$ cat src/rtl/bool_pkg.sv
// Shared types and sizing helpers for the boolean-stage bit packer.
package bool_pkg;

    typedef enum logic {
        STATE_FILL = 1'b0,
        STATE_FULL = 1'b1
    } packer_state_t;

    localparam int NBITS_DEFAULT = 8;

    // Ones-count width must hold the value NBITS itself, hence NBITS+1 codes.
    function automatic int ones_width(input int nbits);
        return $clog2(nbits + 1);
    endfunction

endpackage

$ cat src/rtl/bool_bit_packer_if.sv
// Sample-in / word-out handshake bundle for bool_bit_packer.
interface bool_bit_packer_if
    import bool_pkg::*;
#(
    parameter int NBITS = NBITS_DEFAULT
);
    localparam int CW = ones_width(NBITS);

    logic             in_val;
    logic             in_rdy;
    logic             in_f;
    logic             out_val;
    logic             out_rdy;
    logic [NBITS-1:0] out_data;
    logic [CW-1:0]    out_ones;

    // master: upstream sample source plus downstream word sink
    modport master (
        output in_val, in_f, out_rdy,
        input  in_rdy, out_val, out_data, out_ones
    );

    modport slave (
        input  in_val, in_f, out_rdy,
        output in_rdy, out_val, out_data, out_ones
    );

endinterface

$ cat src/rtl/bool_bit_packer.sv
// Packs NBITS consecutive samples of the boolean stage output f into one word, LSB first,
// and hands the word plus its ones-count downstream.
//
// state      | meaning
// -----------+-------------------------------------------------------------
// STATE_FILL | collecting samples; out_data/out_ones show the partial word
// STATE_FULL | complete word presented on out_val; new sample only if drained
module bool_bit_packer
    import bool_pkg::*;
#(
    parameter int NBITS = NBITS_DEFAULT
) (
    input  logic             clk,
    input  logic             reset_n,
    bool_bit_packer_if.slave bus
);
    localparam int CW    = ones_width(NBITS);
    localparam int CNT_W = $clog2(NBITS);
    localparam logic [CNT_W-1:0] LAST_POS = CNT_W'(NBITS - 1);

    packer_state_t    state, state_nxt;
    logic [CNT_W-1:0] cnt, cnt_nxt;
    logic [NBITS-1:0] word_r, word_nxt;
    logic [CW-1:0]    ones_r, ones_nxt;
    logic             in_xfer;
    logic             out_xfer;

    assign bus.in_rdy   = (state == STATE_FILL) | bus.out_rdy;
    assign bus.out_val  = (state == STATE_FULL);
    assign bus.out_data = word_r;
    assign bus.out_ones = ones_r;

    assign in_xfer  = bus.in_val & bus.in_rdy;
    assign out_xfer = bus.out_val & bus.out_rdy;

    always_comb begin
        state_nxt = state;
        cnt_nxt   = cnt;
        word_nxt  = word_r;
        ones_nxt  = ones_r;

        unique case (state)
            STATE_FILL: begin
                if (in_xfer) begin
                    word_nxt[cnt] = bus.in_f;
                    ones_nxt      = ones_r + CW'(bus.in_f);
                    if (cnt == LAST_POS) begin
                        cnt_nxt   = '0;
                        state_nxt = STATE_FULL;
                    end else begin
                        cnt_nxt = cnt + CNT_W'(1);
                    end
                end
            end
            STATE_FULL: begin
                // A sample arriving while the word drains starts the next word at bit 0.
                if (out_xfer) begin
                    state_nxt = STATE_FILL;
                    if (in_xfer) begin
                        word_nxt = NBITS'(bus.in_f);
                        ones_nxt = CW'(bus.in_f);
                        cnt_nxt  = CNT_W'(1);
                    end else begin
                        word_nxt = '0;
                        ones_nxt = '0;
                        cnt_nxt  = '0;
                    end
                end
            end
            default: state_nxt = STATE_FILL;
        endcase
    end

    always_ff @(posedge clk) begin
        if (!reset_n) begin
            state  <= STATE_FILL;
            cnt    <= '0;
            word_r <= '0;
            ones_r <= '0;
        end else begin
            state  <= state_nxt;
            cnt    <= cnt_nxt;
            word_r <= word_nxt;
            ones_r <= ones_nxt;
        end
    end

endmodule

$ cat src/flat_wrapper.sv
// flat-port wrapper written by rule: the top's interface ports become plain ports
module bool_bit_packer_flat import bool_pkg::*;
#(
    parameter int NBITS = NBITS_DEFAULT
)
  (clk, reset_n, bus_in_val, bus_in_f, bus_out_rdy, bus_in_rdy, bus_out_val, bus_out_data, bus_out_ones);
  bool_bit_packer_if #(.NBITS(NBITS)) bus_i ();
  input  logic clk;
  input  logic reset_n;
  input wire logic [$bits(bus_i.in_val)-1:0] bus_in_val;
  input wire logic [$bits(bus_i.in_f)-1:0] bus_in_f;
  input wire logic [$bits(bus_i.out_rdy)-1:0] bus_out_rdy;
  output wire logic [$bits(bus_i.in_rdy)-1:0] bus_in_rdy;
  output wire logic [$bits(bus_i.out_val)-1:0] bus_out_val;
  output wire logic [$bits(bus_i.out_data)-1:0] bus_out_data;
  output wire logic [$bits(bus_i.out_ones)-1:0] bus_out_ones;
  assign bus_i.in_val = bus_in_val;
  assign bus_i.in_f = bus_in_f;
  assign bus_i.out_rdy = bus_out_rdy;
  assign bus_in_rdy = bus_i.in_rdy;
  assign bus_out_val = bus_i.out_val;
  assign bus_out_data = bus_i.out_data;
  assign bus_out_ones = bus_i.out_ones;
  bool_bit_packer #(.NBITS(NBITS)) u_core (.clk(clk), .reset_n(reset_n), .bus(bus_i));
endmodule
$ cat config.mk
export PLATFORM = asap7
export DESIGN_NAME = bool_bit_packer_flat
export DESIGN_NICKNAME = d
export VERILOG_FILES = /design/src/rtl/bool_pkg.sv /design/src/rtl/bool_bit_packer_if.sv /design/src/rtl/bool_bit_packer.sv /design/src/flat_wrapper.sv
export SDC_FILE = /design/constraint.sdc
export NUM_CORES = 1
export LEC_CHECK = 0
export BUFFER_PORTS_ARGS = -buffer_cell BUFx2_ASAP7_75t_R
export CAP_MARGIN = 20
export CORE_MARGIN = 1.5
export CORE_UTILIZATION = 30
export CORNER = WC
export CTS_BUF_LIST = BUFx8_ASAP7_75t_R
export CTS_CLUSTER_SIZE = 24
export DETAILED_ROUTE_END_ITERATION = 10
export GPL_ROUTABILITY_DRIVEN = 0
export HOLD_SLACK_MARGIN = 5.0
export PLACE_DENSITY = 0.59
export SKIP_CTS_REPAIR_TIMING = 1
export SLEW_MARGIN = 20
export SYNTH_ARGS = -nofsm -noshare
export SYNTH_HDL_FRONTEND = slang
export SYNTH_SLANG_ARGS = --single-unit
$ cat constraint.sdc
# times in ps, capacitances in fF
create_clock -name clk -period 480 [get_ports clk]
set_clock_uncertainty 5 [all_clocks]
set_input_delay 48 -clock clk [delete_from_list [all_inputs] [get_ports clk]]
set_output_delay 48 -clock clk [all_outputs]
set_load 0.5 [all_outputs]
# Word level (Yosys, flattened, before mapping)
# Index checks and enable logic that the tools add are counted.
classes:
  n_addsub: 2
  magnitude_cmp: 2
  n_eq_ne: 3
  n_mux: 20
  bitwise_logic: 4
  n_reduce_logical: 2
op_table:
  columns: ["cell", "count"]
  rows:
  - ["8-bit 2-to-1 mux", 2]
  - ["8-bit case mux with 2 select lines", 1]
  - ["3-bit 2-to-1 mux", 3]
  - ["8-bit bitwise mux", 1]
  - ["4-bit 2-to-1 mux", 2]
  - ["4-bit case mux with 2 select lines", 1]
  - ["1-bit 2-to-1 mux", 7]
  - ["3-bit case mux with 2 select lines", 1]
  - ["4-bit by 1-bit adder with 4-bit output", 1]
  - ["3-bit by 4-bit < comparator with 1-bit output (second input constant)", 1]
  - ["3-bit by 1-bit adder with 3-bit output (second input constant)", 1]
  - ["1-bit demux with 3-bit select", 1]
  - ["3-bit == test (second input constant)", 1]
  - ["3-bit by 1-bit greater-or-equal comparator with 1-bit output (second input constant)", 1]
  - ["1-bit bitwise AND", 2]
  - ["2-bit by 1-bit inequality test with 1-bit output (second input constant)", 1]
  - ["2-bit inequality test (second input constant)", 1]
  - ["1-bit case mux with 2 select lines", 1]
  - ["2-bit AND reduction", 1]
  - ["1-bit logical AND", 1]
  - ["1-bit NOT", 1]
  - ["1-bit bitwise OR", 1]
word_totals:
  regBits: 16
  input_bits: 5
  word_cells: 37

# Logic depth before layout (Yosys ltp)
depth:
  ltp_word: 7
  depth_mapped: 6
  depth_no_buf: 5

# Least setup slack after synthesis
# Ideal clock, no wire load.
synth_timing:
  kind: "reg2reg"
  from: "reg u_core.state (netlist: u_core.bus.out_val)"
  to: "reg u_core.ones_r[3] (netlist: u_core.bus.out_ones[3])"
  setup_time_ps: 30.0
  arrival_time_ps: 314.9
  setup_slack_ps: 130.2
  path_stages_with_launch: 5
  path_buffers: 0
  synth_period_minus_slack_ps: 349.8
  cell_sequence: "DFFHQNx1 -> NAND2x2 -> OR4x1 -> OAI21x1 -> AND4x2"
synth_via:
  elab_chain_cells: 5
  elab_cells_between_ends: 8
  classes_between: "eq/ne (2); mux (1); bitwise (4); reduce/logical (1)"
synth_lines:
  columns: ["element", "line_no", "source"]
  rows:
  - ["from (decl)", "bool_bit_packer.sv:21", "packer_state_t state, state_nxt;"]
  - ["from (signal assigned)", "bool_bit_packer.sv:81", "state <= state_nxt;"]
  - ["1-bit NOT", "bool_bit_packer.sv:28, bool_bit_packer.sv:42", null]
  - ["1-bit bitwise OR", "bool_bit_packer.sv:28", "assign bus.in_rdy = (state == STATE_FILL) | bus.out_rdy;"]
  - ["1-bit bitwise AND", "bool_bit_packer.sv:33", "assign in_xfer = bus.in_val & bus.in_rdy;"]
  - ["2-bit by 1-bit inequality test with 1-bit output (no source line)", null, null]
  - ["2-bit AND reduction (no source line)", null, null]
  - ["to (signal assigned)", "bool_bit_packer.sv:84", "ones_r <= ones_nxt;"]
  - ["to (decl)", "bool_bit_packer.sv:24", "logic [CW-1:0] ones_r, ones_nxt;"]
# Several ways; a longest one is shown, not always the timed one.
# A chain may end at the register's enable or synchronous reset.

# Worst setup path after layout
# Ends and elaborated chain as after synthesis.

==> metrics.yaml <==
route:
  drt_pass1_iterations: 3
  wl_per_cell_um: 1.503
  wl_m4_um: 27
  viasPerCell: 5.685
  drt-total-wl_um: 248
  vias: 938
  wl_m3_um: 116
  drcViolationCount: 0
  wl_m2_um: 98
  first_iter_violations: 16
  route.top_layer_used: "M5"
  postRouteAntennaNets: 0
pwr:
  power_switching_share: 0.2092
  cellPowerDensity_mw_per_mm2: 4761
  p_leak_nw: 202.4
  p_int_w: 0.00005794
  power_w: 0.00007352
  comb_power_share: 0.101
  p_seq_frac: 0.458
  ir_drop_mv: 1.586
  p_sw_w: 0.00001538
  pwr-share-clk: 0.442
logic_synthesis:
  synth_area_um2: 12.89
  synth_ff_type: "DFFHQNx1"
  ys_seq_area_frac: 0.3620
  synth.avg_cell_area_um2: 0.1216
  yosysTopAreaCellShare: 0.3620
  syn_inst: 106
  async_flop_share: 0
  synth_fp_nets: 111
  synth.ff_latch_count: 16
  synth_warnings: 1
  synth_cell_types: 27
  synthTopCellsByArea: "DFFHQNx1 36%, OA211x2 6.3%, INVx1 5.8%"
  synth_top_cell_by_area: "DFFHQNx1"
worst_hold_path:
  min_to: "u_core.bus.out_ones[0]"
  holdCritStartpoint: "reset_n"
  hold_path_depth: 2
  hold_class: "input port to flip-flop"
grt:
  overflow: 0
  grt_max_degree: 17
  grt_pass1_wl_um: 406
  grt_pass1_vias: 917
  grt_use_total: 0.03469
clock_network:
  cts_made_buffers: 3
  clk_pin_slew_ps: 20
  clock_sink_count: 16
  clock_path_buffers: 2
  cts-root-buf: "BUFx8"
  cts_tree: "done"
  clk_latency_ps: 62
  htreeDepth: 1
sta:
  period_share: 0.7499
  drv_slew: 0
  period_needed_ps: 360.0
  setup_viol: 0
  hold-worst-slack_ps: 39.97
  hold_viol: 0
  max_freq_ghz: 2.778
  tightest_slew_ps: 145.2
  rsz0062_at_grt: "false"
  timing.setup.tns_ps: 0
  relSlewSlack: 0.5462
final_layout:
  diodes: 0
  num-fill-cells: 227
  area_growth_pct: 19.79
  drive_above_1_share: 0.3866
  final_nets: 125
worst_setup_path:
  crit_path_end_kind: "flip-flop"
  r2r_cells: 4
  critical_path_class: "flip-flop to flip-flop"
  cp-startpoint: "u_core.bus.out_val"
  worst_ep_required_time_ps: 519
  crit_arrival_ps: 399
  worstReg2RegStart: "u_core.bus.out_val"
  r2r-end: "u_core.bus.out_ones[3]"
  worstPathMaxFanout: 6
  crit_path_start_kind: "flip-flop"
  rrSetupSlack_ps: 120
outcome:
  status: "complete, no violations"
floorplan:
  die_h_um: 9.554
  die_w_um: 9.554
  die_area_um2: 91.28
  ios: 19
  fp.coreArea_um2: 40.58
  num_rows: 23
  start_util: 0.3177
placed_design:
  dp_hpwl_um: 188.7
  portBuffers: 18
flow_run:
  cap_violations: 0
[routing by layer]
metal,track usage,up-vias
M6,0,0
M7,0,-
M3,0.06597,48
M2,0.07316,497
M1,-,386
M4,0.02327,7
M5,0.007092,0
[per-stage QoR]
step                setup WS, ps  cell area (um2)  std cells    util
floorplan                  130.2            12.89        106       -
global placement           124.0            14.74        161  0.3633
detailed placement         115.0            14.74        161  0.3633
CTS                        119.6            15.44        165  0.3805
global route               110.1            15.44        165  0.3805
finish                     120.0            15.44        165  0.3805
[worst max-delay path by stage]
stage | to | slack, ps | cells after the start
floorplan | u_core.bus.out_ones[3] | 130 | 4
global placement | u_core.bus.out_ones[3] | 124 | 4
detailed placement | u_core.bus.out_ones[3] | 115 | 4
CTS | u_core.bus.out_ones[3] | 120 | 4
global route | u_core.bus.out_ones[3] | 110 | 4
finish | u_core.bus.out_ones[3] | 120 | 4
[kinds of logic (layout without fill, tap and decap cells)]
| family | after synthesis | in the layout | share of synthesized area |
|---|---|---|---|
| simple gates | 34 | 34 | 0.2658 |
| buf+inv | 28 | 41 | 0.1324 |
| flops | 16 | 16 | 0.3620 |
| compound gates | 28 | 28 | 0.2398 |
[cells in the mapped netlist, drive strengths merged (2+ instances only)]
library cell	number
AND2	3
AND3	6
AND4	5
AO21	5
AO32	4
AOI21	2
BUF	9
DFFHQN	16
INV	19
NAND2	8
NOR2	4
OA21	6
OA211	7
OAI21	3
OR3	5
[registers in the layout (all words and copies together) (netlist names)]
register             flops
u_core.cnt               3
u_core.bus.out_val       1
u_core.bus.out_ones      4
u_core.bus.out_data      8
[layout by cell type, fill, tap and decap left out, types with 5 or more instances in the layout]
master / synthesis / routed
AND3x1: 5 / 5
AO21x1: 5 / 5
BUFx2: 3 / 18
DFFHQNx1: 16 / 16
INVx1: 17 / 17
NAND2x1: 6 / 6
OA211x2: 7 / 7
OA21x2: 6 / 6
OR3x1: 5 / 5
[final cells by class]
cell class | instances | area [um2] | area share
Tap cell | 46 | 1.341 | 0.08687
Clock buffer | 4 | 0.6998 | 0.04533
Inverter | 19 | 0.9040 | 0.05855
Multi-Input combinational cell | 62 | 6.517 | 0.4221
Sequential cell | 16 | 4.666 | 0.3022
Timing Repair Buffer | 18 | 1.312 | 0.08499
[critical path, cell delays in order, from the launching register on]
cell      delay, ps
DFFHQNx1        126
NAND2x2          45
OR4x1            87
OAI21x1          25
AND4x2           54
[power by group through the flow]
stage               Combinational [W]  Sequential, W  Clock [W]
floorplan                  0.00000709      0.0000339          0
global placement           0.00000739      0.0000346          0
detailed placement         0.00000740      0.0000346          0
CTS                        0.00000743      0.0000336  0.0000333
global route               0.00000777      0.0000337  0.0000342
finish                     0.00000740      0.0000336  0.0000325
Note: power is estimated with default switching activity, not from simulation.
